## src/rtl/fifo_rd_packer_if.sv

```systemverilog
// Read-side bundle for the FIFO packer: FWFT FIFO read port plus the packed
// valid/ready output stream. master = packer side, slave = FIFO/consumer side.
interface fifo_rd_packer_if #(
   parameter int unsigned DATA_WIDTH = 8,
   parameter int unsigned RATIO      = 4
);
   logic                          fifo_empty;
   logic [DATA_WIDTH-1:0]         fifo_data;
   logic                          fifo_read;
   logic                          m_valid;
   logic                          m_ready;
   logic [DATA_WIDTH*RATIO-1:0]   m_data;
   logic [RATIO-1:0]              m_keep;
   logic                          m_last;

   modport master (
      input  fifo_empty,
      input  fifo_data,
      output fifo_read,
      output m_valid,
      input  m_ready,
      output m_data,
      output m_keep,
      output m_last
   );

   modport slave (
      output fifo_empty,
      output fifo_data,
      input  fifo_read,
      input  m_valid,
      output m_ready,
      input  m_data,
      input  m_keep,
      input  m_last
   );
endinterface

```

## src/rtl/fifo_rd_packer.sv

```systemverilog
// Read-domain drain engine: packs RATIO FIFO entries little-endian into one wide
// word on a valid/ready stream; flush closes a partial word with a keep mask.
module fifo_rd_packer #(
   parameter int unsigned DATA_WIDTH = 8,
   parameter int unsigned RATIO      = 4,
   parameter int unsigned CNT_WIDTH  = 16
) (
   input  logic                 clk_read,
   input  logic                 rst_n,
   input  logic                 flush,
   output logic                 flush_done,
   output logic [CNT_WIDTH-1:0] word_count,
   fifo_rd_packer_if.master     bus
);

   localparam int unsigned OutW = DATA_WIDTH * RATIO;
   localparam int unsigned IdxW = $clog2(RATIO);
   localparam logic [IdxW-1:0] LastIdx = IdxW'(RATIO - 1);

   typedef enum logic {StFill, StFlush} state_e;

   state_e               state_q, state_d;
   logic [IdxW-1:0]      idx_q, idx_d;
   logic [OutW-1:0]      asm_q, asm_d;
   logic                 m_valid_q, m_valid_d;
   logic [OutW-1:0]      m_data_q, m_data_d;
   logic [RATIO-1:0]     m_keep_q, m_keep_d;
   logic                 m_last_q, m_last_d;
   logic [CNT_WIDTH-1:0] word_count_q, word_count_d;

   logic                 slot_free;
   logic                 pop;
   logic                 flush_done_c;
   logic [OutW-1:0]      lane_word;
   logic [RATIO-1:0]     keep_partial;

   always_comb begin
      slot_free = !m_valid_q || bus.m_ready;
      // The last lane may only be popped if the output register can take the word.
      pop = rst_n && (state_q == StFill) && !bus.fifo_empty &&
            ((idx_q != LastIdx) || slot_free);

      lane_word = asm_q;
      lane_word[idx_q*DATA_WIDTH +: DATA_WIDTH] = bus.fifo_data;

      for (int unsigned k = 0; k < RATIO; k++) begin
         keep_partial[k] = (k < 32'(idx_q));
      end
   end

   always_comb begin
      state_d      = state_q;
      idx_d        = idx_q;
      asm_d        = asm_q;
      m_valid_d    = m_valid_q;
      m_data_d     = m_data_q;
      m_keep_d     = m_keep_q;
      m_last_d     = m_last_q;
      word_count_d = word_count_q;
      flush_done_c = 1'b0;

      if (m_valid_q && bus.m_ready) begin
         m_valid_d    = 1'b0;
         word_count_d = word_count_q + CNT_WIDTH'(1);
      end

      unique case (state_q)
         StFill: begin
            if (pop) begin
               if (idx_q == LastIdx) begin
                  m_data_d  = lane_word;
                  m_keep_d  = '1;
                  m_last_d  = 1'b0;
                  m_valid_d = 1'b1;
                  idx_d     = '0;
                  asm_d     = '0;
               end else begin
                  asm_d = lane_word;
                  idx_d = idx_q + IdxW'(1);
               end
            end
            if (flush) begin
               state_d = StFlush;
            end
         end
         StFlush: begin
            if (slot_free) begin
               flush_done_c = 1'b1;
               state_d      = StFill;
               if (idx_q != '0) begin
                  // Unfilled lanes are already zero since asm is cleared on every load.
                  m_data_d  = asm_q;
                  m_keep_d  = keep_partial;
                  m_last_d  = 1'b1;
                  m_valid_d = 1'b1;
                  idx_d     = '0;
                  asm_d     = '0;
               end
            end
         end
         default: state_d = StFill;
      endcase
   end

   always_ff @(posedge clk_read or negedge rst_n) begin
      if (!rst_n) begin
         state_q      <= StFill;
         idx_q        <= '0;
         asm_q        <= '0;
         m_valid_q    <= 1'b0;
         m_data_q     <= '0;
         m_keep_q     <= '0;
         m_last_q     <= 1'b0;
         word_count_q <= '0;
      end else begin
         state_q      <= state_d;
         idx_q        <= idx_d;
         asm_q        <= asm_d;
         m_valid_q    <= m_valid_d;
         m_data_q     <= m_data_d;
         m_keep_q     <= m_keep_d;
         m_last_q     <= m_last_d;
         word_count_q <= word_count_d;
      end
   end

   assign bus.fifo_read = pop;
   assign bus.m_valid   = m_valid_q;
   assign bus.m_data    = m_data_q;
   assign bus.m_keep    = m_keep_q;
   assign bus.m_last    = m_last_q;
   assign flush_done    = flush_done_c;
   assign word_count    = word_count_q;

endmodule

```

## src/flat_wrapper.sv

```systemverilog
// flat-port wrapper written by rule: the top's interface ports become plain ports
module fifo_rd_packer_flat 
#(
   parameter int unsigned DATA_WIDTH = 8,
   parameter int unsigned RATIO      = 4,
   parameter int unsigned CNT_WIDTH  = 16
)
  (clk_read, rst_n, flush, flush_done, word_count, bus_fifo_empty, bus_fifo_data, bus_fifo_read, bus_m_valid, bus_m_ready, bus_m_data, bus_m_keep, bus_m_last);
  fifo_rd_packer_if #(.DATA_WIDTH(DATA_WIDTH), .RATIO(RATIO)) bus_i ();
  input  logic clk_read;
  input  logic rst_n;
  input  logic flush;
  output logic flush_done;
  output logic [CNT_WIDTH-1:0] word_count;
  input wire logic [$bits(bus_i.fifo_empty)-1:0] bus_fifo_empty;
  input wire logic [$bits(bus_i.fifo_data)-1:0] bus_fifo_data;
  output wire logic [$bits(bus_i.fifo_read)-1:0] bus_fifo_read;
  output wire logic [$bits(bus_i.m_valid)-1:0] bus_m_valid;
  input wire logic [$bits(bus_i.m_ready)-1:0] bus_m_ready;
  output wire logic [$bits(bus_i.m_data)-1:0] bus_m_data;
  output wire logic [$bits(bus_i.m_keep)-1:0] bus_m_keep;
  output wire logic [$bits(bus_i.m_last)-1:0] bus_m_last;
  assign bus_i.fifo_empty = bus_fifo_empty;
  assign bus_i.fifo_data = bus_fifo_data;
  assign bus_fifo_read = bus_i.fifo_read;
  assign bus_m_valid = bus_i.m_valid;
  assign bus_i.m_ready = bus_m_ready;
  assign bus_m_data = bus_i.m_data;
  assign bus_m_keep = bus_i.m_keep;
  assign bus_m_last = bus_i.m_last;
  fifo_rd_packer #(.DATA_WIDTH(DATA_WIDTH), .RATIO(RATIO), .CNT_WIDTH(CNT_WIDTH)) u_core (.clk_read(clk_read), .rst_n(rst_n), .flush(flush), .flush_done(flush_done), .word_count(word_count), .bus(bus_i));
endmodule
```

## config.mk

```make
export PLATFORM = ihp-sg13g2
export DESIGN_NAME = fifo_rd_packer_flat
export DESIGN_NICKNAME = d
export VERILOG_FILES = /design/src/rtl/fifo_rd_packer_if.sv /design/src/rtl/fifo_rd_packer.sv /design/src/flat_wrapper.sv
export SDC_FILE = /design/constraint.sdc
export NUM_CORES = 1
export LEC_CHECK = 0
export ABC_CLOCK_PERIOD_IN_PS = 2800
export BUFFER_PORTS_ARGS = -buffer_cell sg13g2_buf_2
export CAP_MARGIN = 20
export CORE_UTILIZATION = 35
export CTS_CLUSTER_SIZE = 5
export DETAILED_ROUTE_END_ITERATION = 8
export GPL_ROUTABILITY_DRIVEN = 1
export PLACE_DENSITY_LB_ADDON = 0.2
export SETUP_SLACK_MARGIN = 0.4
export SLEW_MARGIN = 5
export SYNTH_ARGS = -nofsm -noshare
export SYNTH_HDL_FRONTEND = slang
export SYNTH_SLANG_ARGS = --single-unit
```

## constraint.sdc

```tcl
create_clock -name clk_read -period 2.8 [get_ports clk_read]
set_clock_uncertainty 0.15 [all_clocks]
set_input_delay 0.28 -clock clk_read [delete_from_list [all_inputs] [get_ports clk_read]]
set_output_delay 0.28 -clock clk_read [all_outputs]
set_load 0.1 [all_outputs]
```

# [Word level (Yosys, flattened, before mapping)]
# Cells that the tools add are included.
[op_classes] add_sub_neg=3 n_mul=0 n_div=0 n_lt_le_gt_ge=3 n_eq_ne=6 n_shift=2 n_mux=37 n_bitwise=1 n_reduce_logical=11
[ops] operator="two-way mux 32 bit" count=8
[ops] operator="case mux 32 bit (2 select lines)" count=2
[ops] operator="negation 5 -> 34 bit" count=1
[ops] operator="variable shift 8 x 34 -> 32 bit, first input constant" count=1
[ops] operator="variable part select 8 x 34 -> 32 bit" count=1
[ops] operator="bitwise mux 32 bit" count=1
[ops] operator="adder 16 x 1 -> 16 bit, second input constant" count=1
[ops] operator="two-way mux 4 bit" count=4
[ops] operator="two-way mux 1 bit" count=13
[ops] operator="!= test 2 bit, second input constant" count=5
[ops] operator="two-way mux 2 bit" count=4
[ops] operator="case mux 4 bit (2 select lines)" count=1
[ops] operator="case mux 1 bit (2 select lines)" count=3
[ops] operator="logical AND 1 bit" count=4
[ops] operator="less-than comparator 1 x 2 -> 1 bit, first input constant" count=2
[ops] operator="case mux 2 bit (2 select lines)" count=1
[ops] operator="AND reduction 4 bit" count=1
[ops] operator="AND reduction 3 bit" count=1
[ops] operator="adder 2 x 1 -> 2 bit, second input constant" count=1
[ops] operator="equality test 2 bit, second input constant" count=1
[ops] operator="logical NOT 1 bit" count=2
[ops] operator="logical OR 1 bit" count=2
[ops] operator="less-than comparator 2 bit, first input constant" count=1
[ops] operator="nonzero test 2 bit" count=1
[ops] operator="NOT 1 bit" count=1
[totals] ff_bits=89 latch_bits=0 ram_bits=0 mem_bits_ro=0 out_inout_bits=56 word_cells=71 mem_count=0

# [Logic depth before layout (Yosys ltp)]
# Gate-level depths: netlist (run 1).
[logic_depth] word_depth=6 depth_mapped=7

# [Worst setup path after synthesis (run 1)]
# No wires, ideal clock.
[synth_timing] kind="register to output" start="register u_core.m_valid_q (netlist: u_core.bus.m_valid)" end="output port bus_fifo_read" arrival_time_ps=1567 required_time_ps=2370 setup_slack_ps=803 stages_incl_launch_ff=4 path_buffers=0 cell_sequence="dfrbpq_1 nand2b_1 nor2_1 nor3_1"
[synth_via] elab_chain_len=4
[synth_rtl] element="from (decl)" line_no="fifo_rd_packer.sv:25" source="logic m_valid_q, m_valid_d;"
[synth_rtl] element="from (signal assigned)" line_no="fifo_rd_packer.sv:119" source="m_valid_q <= m_valid_d;"
[synth_rtl] element="logical NOT 1 bit" line_no="fifo_rd_packer.sv:38" source="slot_free = !m_valid_q || bus.m_ready;"
[synth_rtl] element="logical OR 1 bit" line_no="fifo_rd_packer.sv:38"
[synth_rtl] element="logical OR 1 bit" line_no="fifo_rd_packer.sv:41" source="((idx_q != LastIdx) || slot_free);"
[synth_rtl] element="logical AND 1 bit" line_no="fifo_rd_packer.sv:40" source="pop = rst_n && (state_q == StFill) && !bus.fifo_empty &&"
[synth_rtl] element="to (decl)" line_no="flat_wrapper.sv:17" source="output wire logic [$bits(bus_i.fifo_read)-1:0] bus_fifo_read;"
# No other way between the ends.

# [Worst setup path in the final report (run 1)]
[layout_timing] start="register u_core.state_q" end="register u_core.m_data_q[11] (netlist: u_core.bus.m_data[11])"
[layout_via] elab_chain_len=6 word_cells_on_any_way=10 classes_between="eq/ne: 4; mux: 1; bitwise: 1; reduce/logical: 4"
[layout_rtl] element="from (decl)" line_no="fifo_rd_packer.sv:22" source="state_e state_q, state_d;"
[layout_rtl] element="from (signal assigned)" line_no="fifo_rd_packer.sv:107" source="state_q <= StFill;"
[layout_rtl] element="from (signal assigned)" line_no="fifo_rd_packer.sv:116" source="state_q <= state_d;"
[layout_rtl] element="NOT 1 bit" line_no="fifo_rd_packer.sv:40, fifo_rd_packer.sv:67"
[layout_rtl] element="logical AND 1 bit (3 in a row)" line_no="fifo_rd_packer.sv:40"
[layout_rtl] element="!= test 2 bit (no source line)"
[layout_rtl] element="AND reduction 4 bit (no source line)"
[layout_rtl] element="to (signal assigned)" line_no="fifo_rd_packer.sv:120" source="m_data_q <= m_data_d;"
[layout_rtl] element="to (decl)" line_no="fifo_rd_packer.sv:26" source="logic [OutW-1:0] m_data_q, m_data_d;"
# Parallel ways exist; a longest one is shown, timed or not.
# A chain may end at the register's enable or synchronous reset.

==> results of run 1 <==
[registers in the layout, indices dropped and copies added (netlist names)]
signal	flops
u_core.asm_q	32
u_core.bus.m_data	32
u_core.word_count	16
u_core.bus.m_keep	4
u_core.idx_q	2
u_core.bus.m_last	1
u_core.bus.m_valid	1
u_core.state_q	1
[where the power goes]
part | internal [mW] | switching [mW]
Sequential | 2.26 | 0.165
Clock | 0.861 | 0.398
Combinational | 0.486 | 1.28
[through the flow]
step	instance area, um^2	util [%]	std cells	worst slack (ns)	power [mW]
final	8530	42.8	445	1.01	5.45
after global placement	7730	38.8	420	0.980	4.21
after global routing	8530	42.8	445	0.860	5.67
after CTS	8520	42.7	444	0.970	5.50
after detailed placement	7730	38.8	420	0.926	4.23
after floorplan	7170	-	339	0.803	3.94
[cell type report]
type	instances	share of cell area (%)
clock buffers	17	8.78
clock inverters	7	0.447
multi-input cells	203	27.8
inverters	31	1.98
flip-flops and latches	89	51.1
repair buffers	98	9.89
[metal layers]
metal,vias up,wire [um]
Metal1,1421,-
Metal2,1198,7030
Metal3,34,5610
Metal4,0,189
Metal5,-,0
[what timing repair did]
action / CTS / global route
endpoints found under the setup margin: 0 / 0
hold buffers: 0 / 1
setup buffers: 0 / 0
resized for setup: 0 / 0
endpoints found under the hold margin: 0 / 1
[cells in the mapped netlist (5+ instances only)]
| cell type | number | area share, % |
|---|---|---|
| nor2_1 | 5 | 0.51 |
| o21ai_1 | 22 | 2.8 |
| nand2_1 | 39 | 3.9 |
| a21o_1 | 9 | 1.6 |
| buf_2 | 6 | 0.76 |
| and2_1 | 13 | 1.6 |
| nand3_1 | 7 | 0.89 |
| inv_1 | 31 | 2.4 |
| dfrbpq_1 | 89 | 61 |
| mux2_1 | 41 | 10 |
| nand3b_1 | 8 | 1.4 |
| xnor2_1 | 13 | 2.6 |
| nand4_1 | 12 | 1.8 |
| a21oi_1 | 10 | 1.3 |
[worst max-delay path, stage by stage (launching register included)]
cell      delay (ns)
dfrbpq_1        0.22
buf_1           0.17
and2_1          0.11
a221oi_1        0.16
or2_1           0.21
buf_1           0.21
buf_1           0.24
mux2_1          0.20
[cells by family (layout without fill, tap and decap cells)]
kind of cell | Yosys count | after routing | synth area share [%]
and+or+nand+nor | 103 | 103 | 13.5
DFF | 89 | 89 | 60.8
buffers and inverters | 47 | 153 | 6.10
AOI/OAI and AO/OA | 43 | 43 | 6.00
muxes | 41 | 41 | 10.4
xor gates and xnor gates | 16 | 16 | 3.24
[worst paths after layout]
kind / slack (ns) / from / endpoint
worst max-delay path: 1.01 / u_core.state_q$_DFF_PN0_ / u_core.bus.m_data[11]$_DFFE_PN0P_
worst min-delay path: 0.04 / bus_fifo_data[0] / u_core.asm_q[16]$_DFFE_PN0P_
worst max register to register: 1.01 / u_core.state_q$_DFF_PN0_ / u_core.bus.m_data[11]$_DFFE_PN0P_
worst min register to register: 0.12 / u_core.asm_q[30]$_DFFE_PN0P_ / u_core.asm_q[30]$_DFFE_PN0P_
max in group asynchronous: 1.35 / rst_n / u_core.bus.m_data[1]$_DFFE_PN0P_
min in group asynchronous: 0.25 / rst_n / u_core.bus.m_data[23]$_DFFE_PN0P_
==> flow_summary.yaml, run 1 <==
outcome:
  status: "complete, but fails checks"
  violations: "fanout limit"
sta:
  whs_ns: 0.0357
  worstMarginPinSlew_ns: 0.411
  period_share_pct: 64.0
  finalSetupTns_ns: 0
  fin_crit_ns: 1.79
  final_hold_viol_count: 0
  grt_setup_unrepaired: "no"
  drv_fanout: 1
  max_slew_margin_pct: 83.6
  slew_violations: 0
  finalSetupViolations: 0
  fmaxAchievable_mhz: 558
route:
  final_antenna_net_count: 0
  num_vias: 2653
  drt-total-wl_um: 12800
  drtIter0Drc: 155
  post_drt_wl_per_cell_um: 28.8
  first_pass_iters: 4
  drc_errors: 0
  post_drt_via_cell_ratio: 5.96
cts:
  clk_latency_ns: 0.29
  path_clk_slew_ns: 0.03
  numCtsBuffers: 17
  clock_path_buffers: 2
  htree_levels: 4
  cts_tree: "built"
  cts_sinks: 89
  root_buffer: "buf_8"
synth:
  synthDistinctLibCells: 30
  synth-main-ff-cell: "dfrbpq_1"
  synth_area_per_cell_um2: 21.2
  ys_ff_latch: 89
  seq_area_frac_synth_pct: 60.8
  syn_nets: 352
  yosysWarningCount: 1
  syn-cell-area_mm2: 0.00717
  synthCells: 339
cells_and_area:
  layout_commonest_cell: "dfrbpq_1"
  seq_area_mm2: 0.00436
  antenna_cells: 0
  nets: 453
  nFillCells: 1183
  drive_above_1_share_pct: 20.7
  multi_input_area_mm2: 0.00237
  syn_to_final_growth_pct: 19.0
  mostFrequentLayoutCells: "89 x dfrbpq_1, 68 x buf_2, 41 x mux2_1"
critical_path:
  cp_max_fo: 8
  path_class: "flop to flop"
  worstSetupEndpointType: "flop"
  arrival_ns: 1.82
  start_kind: "flop"
  worstRegToRegCells: 7
  crit_required_ns: 2.83
grt:
  grt_pass1_wl_um: 20500
  metal3_usage_pct: 9.24
  grt_pass1_vias: 2948
  use_metal2_pct: 14.5
  metal4_usage_pct: 0
  grt.busiest_layer: "Metal2"
  antenna_found_initial: 0
  grt_max_degree: 17
  grt_overflow: 0
  grt_usage_pct: 5.81
floorplanning:
  core-area_mm2: 0.0199
  placementRows: 37
  die-area_mm2: 0.0317
  start_util_pct: 36.0
  die_h_um: 178
  dieWidth_um: 178
  tapCellCount: 0
  ios: 69
placement:
  portBuffers: 68
  gp_congestion: 0.479
  dp_hpwl_um: 9750
worst_hold_path:
  whs_path_depth: 3
  hp-class: "input port to flop"
power:
  power.leakage_nw: 768
  irDropWorstVdd_mv: 5.38
  power_density_mw_per_mm2: 639
job:
  maxCapViolCount: 0
Note: power is estimated with default switching activity, not from simulation.
==> run 2: changes to the inputs <==
--- a/config.mk
+++ b/config.mk
@@ -5,7 +5,8 @@
 export SDC_FILE = /design/constraint.sdc
 export NUM_CORES = 1
 export LEC_CHECK = 0
-export ABC_CLOCK_PERIOD_IN_PS = 2800
+export ABC_AREA = 1
+export ABC_CLOCK_PERIOD_IN_PS = 1400
 export BUFFER_PORTS_ARGS = -buffer_cell sg13g2_buf_2
 export CAP_MARGIN = 20
 export CORE_UTILIZATION = 35
==> constraint.sdc (replaced) <==
create_clock -name clk_read -period 1.4 [get_ports clk_read]
set_clock_uncertainty 0.15 [all_clocks]
set_input_delay 0.14 -clock clk_read [delete_from_list [all_inputs] [get_ports clk_read]]
set_output_delay 0.14 -clock clk_read [all_outputs]
set_load 0.1 [all_outputs]
==> run 2 against run 1 <==
  * The run ends with hold timing, fanout limit, setup timing unresolved
  * Setup slack got worse by 1.1 ns
  * First-iteration DRC count rose by 25%
  * Routed wire length grew 32%
  * Combinational power rose to 4.3 times the previous value
  * Die area increased by 0.37%
  * Sequential share of layout area fell by 13 points
  * Fmax up 19%
  * Clock power up 110%
  * Area after synthesis rose by 0.46%
  * Via count rose by 38%
  * Sequential cell count unchanged
  * Final area rose by 36%
  * Critical path type unchanged
  * Largest cell class unchanged
==> flow_summary.yaml, run 2 <==
floorplanning:
  die-area_mm2: 0.0318
  dieWidth_um: 178
  start_util_pct: 36.0
  core-area_mm2: 0.0200
  ios: 69
  tapCellCount: 0
  die_h_um: 178
  placementRows: 37
cts:
  cts_hold_buf: 8
  cts_tree: "built"
  root_buffer: "buf_8"
  path_clk_slew_ns: 0.03
  clock_path_buffers: 2
  cts_sinks: 89
  htree_levels: 4
  clk_latency_ns: 0.30
  numCtsBuffers: 17
sta:
  whs_ns: -0.0499
  grt_setup_unrepaired: "yes"
  layout_setup_ws_ns: -0.105
  max_slew_margin_pct: 90.9
  fmaxAchievable_mhz: 664
  finalSetupViolations: 8
  final_hold_viol_count: 1
  slew_violations: 0
  worstMarginPinSlew_ns: 0.227
  fin_crit_ns: 1.51
  finalSetupTns_ns: -0.420
  period_share_pct: 108
  drv_fanout: 1
placement:
  dp_cells: 553
  dp_hpwl_um: 11600
  gp_congestion: 0.477
  portBuffers: 68
  pre_cts_ws_ns: -0.0361
synth:
  syn_nets: 441
  ys_ff_latch: 89
  synth_top_area_share_pct: 60.5
  synth-main-ff-cell: "dfrbpq_1"
  yosysWarningCount: 1
  synth_area_per_cell_um2: 16.8
  yosysMostFrequentCell: "dfrbpq_1"
  seq_area_frac_synth_pct: 60.5
  synthTopCellsByArea: "dfrbpq_1 61%, o21ai_1 10%, inv_1 5.0%"
  syn-cell-area_mm2: 0.00720
  synthCells: 428
  synthDistinctLibCells: 19
  synth.largest_area_cell: "dfrbpq_1"
  ys_top_cells_by_count: "89 x dfrbpq_1, 82 x o21ai_1, 66 x inv_1"
route:
  post_drt_wl_per_cell_um: 26.8
  final_antenna_net_count: 0
  drt-total-wl_um: 16900
  post_drt_via_cell_ratio: 5.78
  first_pass_iters: 4
  drc_errors: 0
  num_vias: 3652
  drtIter0Drc: 193
grt:
  grt_usage_pct: 7.36
  antenna_found_initial: 0
  grt_max_degree: 17
  grt_overflow: 0
  grt_pass1_wl_um: 26000
  grt_pass1_vias: 3754
job:
  maxCapViolCount: 0
power:
  irDropWorstVdd_mv: 29.2
  pwr-share-seq_pct: 33.0
  pwr-share-comb_pct: 49.9
  p_int_mw: 10.1
  p_total_mw: 15.3
  swShare_pct: 33.9
  power_density_mw_per_mm2: 1310
  p_clk_share_pct: 17.1
  p_sw_mw: 5.17
  power.leakage_nw: 659
cells_and_area:
  mostFrequentLayoutCells: "82 x o21ai_1, 75 x dfrbpq_1, 66 x inv_1"
  syn_to_final_growth_pct: 61.5
  nets: 632
  antenna_cells: 0
  layout_commonest_cell: "o21ai_1"
  nFillCells: 990
  fin_cells: 632
  drive_above_1_share_pct: 35.9
  final_core_util_pct: 58.2
critical_path:
  r2r_start: "u_core.word_count[3]$_DFFE_PN0P_"
  cp_max_fo: 2
  worstSetupEndpointType: "flop"
  crit_required_ns: 1.44
  arrival_ns: 1.54
  start_kind: "flop"
  rrSetupSlack_ns: -0.11
  path_class: "flop to flop"
  worstRegToRegCells: 13
  r2r_end: "u_core.word_count[5]$_DFFE_PN0P_"
worst_hold_path:
  min_from: "bus_m_ready"
  min_to: "u_core.word_count[0]$_DFFE_PN0P_"
  whs_path_depth: 3
  hp-class: "input port to flop"
outcome:
  status: "complete, but fails checks"
  violations: "hold timing, fanout limit, setup timing"
## run 2: changes by cell type in the layout (fill, tap and decap cells not counted), sizes merged, moves of 24 or more
| cell | before | now |
|---|---|---|
| a22oi | 1 | 25 |
| buf | 114 | 209 |
| inv | 38 | 74 |
| mux2 | 41 | 0 |
| o21ai | 22 | 82 |
## run 2: cells by family (layout without fill, tap and decap cells)
logic type,count (synthesis),after routing,share of synthesized area [%]
buf+inv,87,291,7.61
flops,89,89,60.5
xor+xnor,10,10,2.02
simple gates,116,116,13.3
compound gates,126,126,16.6
## run 2: metrics by stage
| stage | hold slack, ns | area (um^2) |
|---|---|---|
| after floorplan | 0.0870 | 7360 |
| after global placement | 0.116 | 8520 |
| after detailed placement | 0.118 | 8520 |
| after CTS | -0.0887 | 11000 |
| after global routing | -0.0635 | 11600 |
| final | -0.0499 | 11600 |
## run 2: layout make-up
cell class              instances  area, um^2  area share, %
inverters                      67         401           3.45
flip-flops and latches         89        4390           37.7
multi-input cells             252        2460           21.1
clock inverters                 7        38.1          0.327
repair buffers                192        3550           30.5
clock buffers                  25         807           6.94
## run 2: worst max-delay path: stages, from the launching register on
cell      delay, ns
dfrbpq_2       0.19
inv_2          0.04
nor3_2         0.12
buf_1          0.10
buf_2          0.08
buf_2          0.08
buf_2          0.08
buf_2          0.07
buf_2          0.06
buf_2          0.06
nand4_1        0.11
inv_1          0.10
buf_1          0.11
nor2_1         0.04
## run 2: power groups by stage
| stage | Clock [mW] | Sequential [mW] | Combinational [mW] |
|---|---|---|---|
| floorplan | 0 | 6.69 | 1.76 |
| global placement | 0 | 4.99 | 4.74 |
| detailed placement | 0 | 4.99 | 4.79 |
| CTS | 2.65 | 4.99 | 6.86 |
| global route | 2.75 | 5.10 | 8.01 |
| finish | 2.61 | 5.04 | 7.62 |
## run 2: metal layers
metal / GRT usage, % / vias to the layer above / wire length (um)
Metal1: - / 1899 / -
Metal2: 19.1 / 1671 / 9370
Metal3: 11.2 / 80 / 7170
Metal4: 0 / 2 / 382
Metal5: 0 / - / 22
## run 2: worst max-delay path by stage
| stage | start | endpoint | slack, ns | depth (start not counted) |
|---|---|---|---|---|
| 2_1_floorplan | u_core.bus.m_valid$_DFF_PN0_ | u_core.bus.m_data[10]$_DFFE_PN0P_ | -0.33 | 11 |
| 4_1_cts | u_core.word_count[1]$_DFFE_PN0P_ | u_core.word_count[12]$_DFFE_PN0P_ | -0.003 | 8 |
| 3_3_place_gp | rst_n | u_core.bus.m_data[28]$_DFFE_PN0P_ | -0.03 | 5 |
| 6_report | u_core.word_count[3]$_DFFE_PN0P_ | u_core.word_count[5]$_DFFE_PN0P_ | -0.11 | 13 |
| 5_1_grt | u_core.word_count[3]$_DFFE_PN0P_ | u_core.word_count[15]$_DFFE_PN0P_ | -0.18 | 8 |
| 3_5_place_dp | rst_n | u_core.bus.m_data[26]$_DFFE_PN0P_ | -0.04 | 5 |
## run 2: repair_timing
item,4_1_cts,5_1_grt
pin swaps,13,15
endpoints found under the setup margin,161,134
setup buffers,25,14
hold endpoints to repair,10,1
gates resized for setup,176,67
cloned,0,0
==> run 3: changes to the inputs <==
--- a/config.mk
+++ b/config.mk
@@ -9,11 +9,13 @@
 export ABC_CLOCK_PERIOD_IN_PS = 1400
 export BUFFER_PORTS_ARGS = -buffer_cell sg13g2_buf_2
 export CAP_MARGIN = 20
+export CORE_MARGIN = 20
 export CORE_UTILIZATION = 35
 export CTS_CLUSTER_SIZE = 5
 export DETAILED_ROUTE_END_ITERATION = 8
 export GPL_ROUTABILITY_DRIVEN = 1
 export PLACE_DENSITY_LB_ADDON = 0.2
+export RECOVER_POWER = 100
 export SETUP_SLACK_MARGIN = 0.4
 export SLEW_MARGIN = 5
 export SYNTH_ARGS = -nofsm -noshare
==> run 3 against run 2 <==
  * The flow still finishes with violations (hold timing, fanout limit, setup timing)
  * Global-route usage decreased by 0.74 points
  * Count of clock-buffer cells in the layout did not move
  * Register-to-register slack gained 0.05 ns
  * Die area is 5.7% higher
  * Critical path depth stayed put
  * Non-clock buffer count up 9
  * Clock power barely moved
  * Power decreased by 4.2%
  * Fmax increased by 3.2%
  * Worst hold slack worse by 0.032 ns
  * Routed wire length grew 1.0%
  * Final cell count is 1.4% higher
==> flow_summary.yaml, run 3 (synthesis results as in run 2) <==
outcome:
  status: "complete, but fails checks"
  violations: "hold timing, fanout limit, setup timing"
grt:
  grt_pass1_wl_um: 25100
  grt_overflow: 0
  grt_usage_pct: 6.61
  grt_pass1_vias: 3785
  grt_max_degree: 17
  antenna_found_initial: 0
power:
  irDropWorstVdd_mv: 19.3
  p_clk_share_pct: 17.9
  p_int_mw: 9.51
  swShare_pct: 35.0
  p_sw_mw: 5.12
  pwr-share-seq_pct: 34.0
  p_total_mw: 14.6
  power_density_mw_per_mm2: 1320
  power.leakage_nw: 664
  pwr-share-comb_pct: 48.1
critical_path:
  rrSetupSlack_ns: -0.06
  arrival_ns: 1.49
  start_kind: "flop"
  cp_max_fo: 2
  worstSetupEndpointType: "flop"
  critical_path_buf_inv_count: 8
  r2r_start: "u_core.word_count[1]$_DFFE_PN0P_"
  crit_required_ns: 1.43
  cp_common_cell: "buf_1"
  max_stage_delay_ns: 0.19
  cp_top_family: "buffers and inverters"
  worstRegToRegCells: 13
  cp_num_cells: 13
  path_cells: "nand2_2, nor3_2, buf_1, buf_1, buf_1, buf_1, buf_1, buf_1, buf_1, nand4_1, inv_1, a21oi_2, nor2_1"
  r2r_end: "u_core.word_count[7]$_DFFE_PN0P_"
  crit_slowest_cell: "dfrbpq_2"
  path_class: "flop to flop"
  startpoint: "u_core.word_count[1]$_DFFE_PN0P_"
cells_and_area:
  multi_input_area_mm2: 0.00247
  nFillCells: 1064
  mostFrequentLayoutCells: "116 x buf_1, 82 x o21ai_1, 72 x dfrbpq_1"
  final_core_util_pct: 55.4
  postLayoutCellArea_mm2: 0.0111
  layout_commonest_cell: "buf_1"
  drive_above_1_share_pct: 27.6
  syn_to_final_growth_pct: 53.8
  nets: 641
  antenna_cells: 0
  fin_cells: 641
  seq_area_mm2: 0.00439
floorplanning:
  core-area_mm2: 0.0200
  tapCellCount: 0
  dieWidth_um: 183
  start_util_pct: 36.0
  placementRows: 37
  ios: 69
  die-area_mm2: 0.0337
  die_h_um: 183
sta:
  fin_crit_ns: 1.46
  max_slew_margin_pct: 82.4
  finalSetupTns_ns: -0.121
  layout_setup_ws_ns: -0.0577
  grt_setup_unrepaired: "yes"
  fmaxAchievable_mhz: 686
  finalSetupViolations: 3
  slew_violations: 0
  whs_ns: -0.0823
  final_hold_viol_count: 1
  worstMarginPinSlew_ns: 0.440
  drv_fanout: 1
  period_share_pct: 104
cts:
  cts_sinks: 89
  clk_latency_ns: 0.30
  cts_hold_buf: 8
  htree_levels: 4
  root_buffer: "buf_8"
  path_clk_slew_ns: 0.03
  clock_path_buffers: 2
  cts_tree: "built"
  numCtsBuffers: 17
placement:
  dpl_cell_area_mm2: 0.00850
  dp_hpwl_um: 11700
  gp_congestion: 0.507
  portBuffers: 68
  pre_cts_ws_ns: -0.109
  dp_cells: 547
worst_hold_path:
  hp-class: "input port to flop"
  min_from: "bus_m_ready"
  whs_path_depth: 3
  min_to: "u_core.bus.m_valid$_DFF_PN0_"
route:
  drt-total-wl_um: 17100
  wl_metal2_um: 9190
  first_pass_iters: 4
  num_vias: 3690
  drc_errors: 0
  metal3_length_um: 7370
  post_drt_via_cell_ratio: 5.76
  drtIter0Drc: 257
  route.metal4.wl_um: 550
  final_antenna_net_count: 0
  post_drt_wl_per_cell_um: 26.7
job:
  maxCapViolCount: 0
## run 3: power groups by stage
stage                     Clock (mW)  Sequential [mW]  Combinational, mW
after floorplan                    0             6.69               1.76
after global placement             0             5.00               4.76
after detailed placement           0             5.00               4.80
after CTS                       2.65             4.99               6.37
after global routing            2.75             5.04               7.45
final                           2.61             4.98               7.04
## run 3: cell type report
cell class                 instances  share of cell area [%]
timing repair buffer             201                    26.8
clock inverter                     7                   0.344
multi-input combinational        252                    22.3
inverter                          67                    3.57
clock buffer                      25                    7.29
sequential                        89                    39.6
## run 3: worst max path at each step
| stage | end | slack [ns] |
|---|---|---|
| 2_1_floorplan | u_core.bus.m_data[10]$_DFFE_PN0P_ | -0.33 |
| 3_3_place_gp | u_core.bus.m_data[30]$_DFFE_PN0P_ | 0.02 |
| 3_5_place_dp | u_core.asm_q[1]$_DFFE_PN0P_ | -0.11 |
| 4_1_cts | u_core.word_count[15]$_DFFE_PN0P_ | 0.01 |
| 5_1_grt | u_core.word_count[7]$_DFFE_PN0P_ | -0.13 |
| 6_report | u_core.word_count[7]$_DFFE_PN0P_ | -0.06 |
## run 3: timing repair
item                                    in CTS  in global routing
hold endpoints to repair                    10                  2
pin swaps                                    6                 15
cloned                                       0                  0
endpoints found under the setup margin     157                127
gates resized for setup                    153                 92
setup buffers                               33                 21
## run 3: worst min-delay path, stage by stage
cell and delay, ns:
buf_2 0.07, nor2_2 0.05, nand2b_1 0.07
## run 3: metal layers
layer | vias up | track usage, % | part of all wire [%]
Metal5 | - | 0 | 0.058
Metal2 | 1704 | 16.5 | 54
Metal3 | 75 | 10.6 | 43
Metal4 | 4 | 0 | 3.2
Metal1 | 1907 | - | -
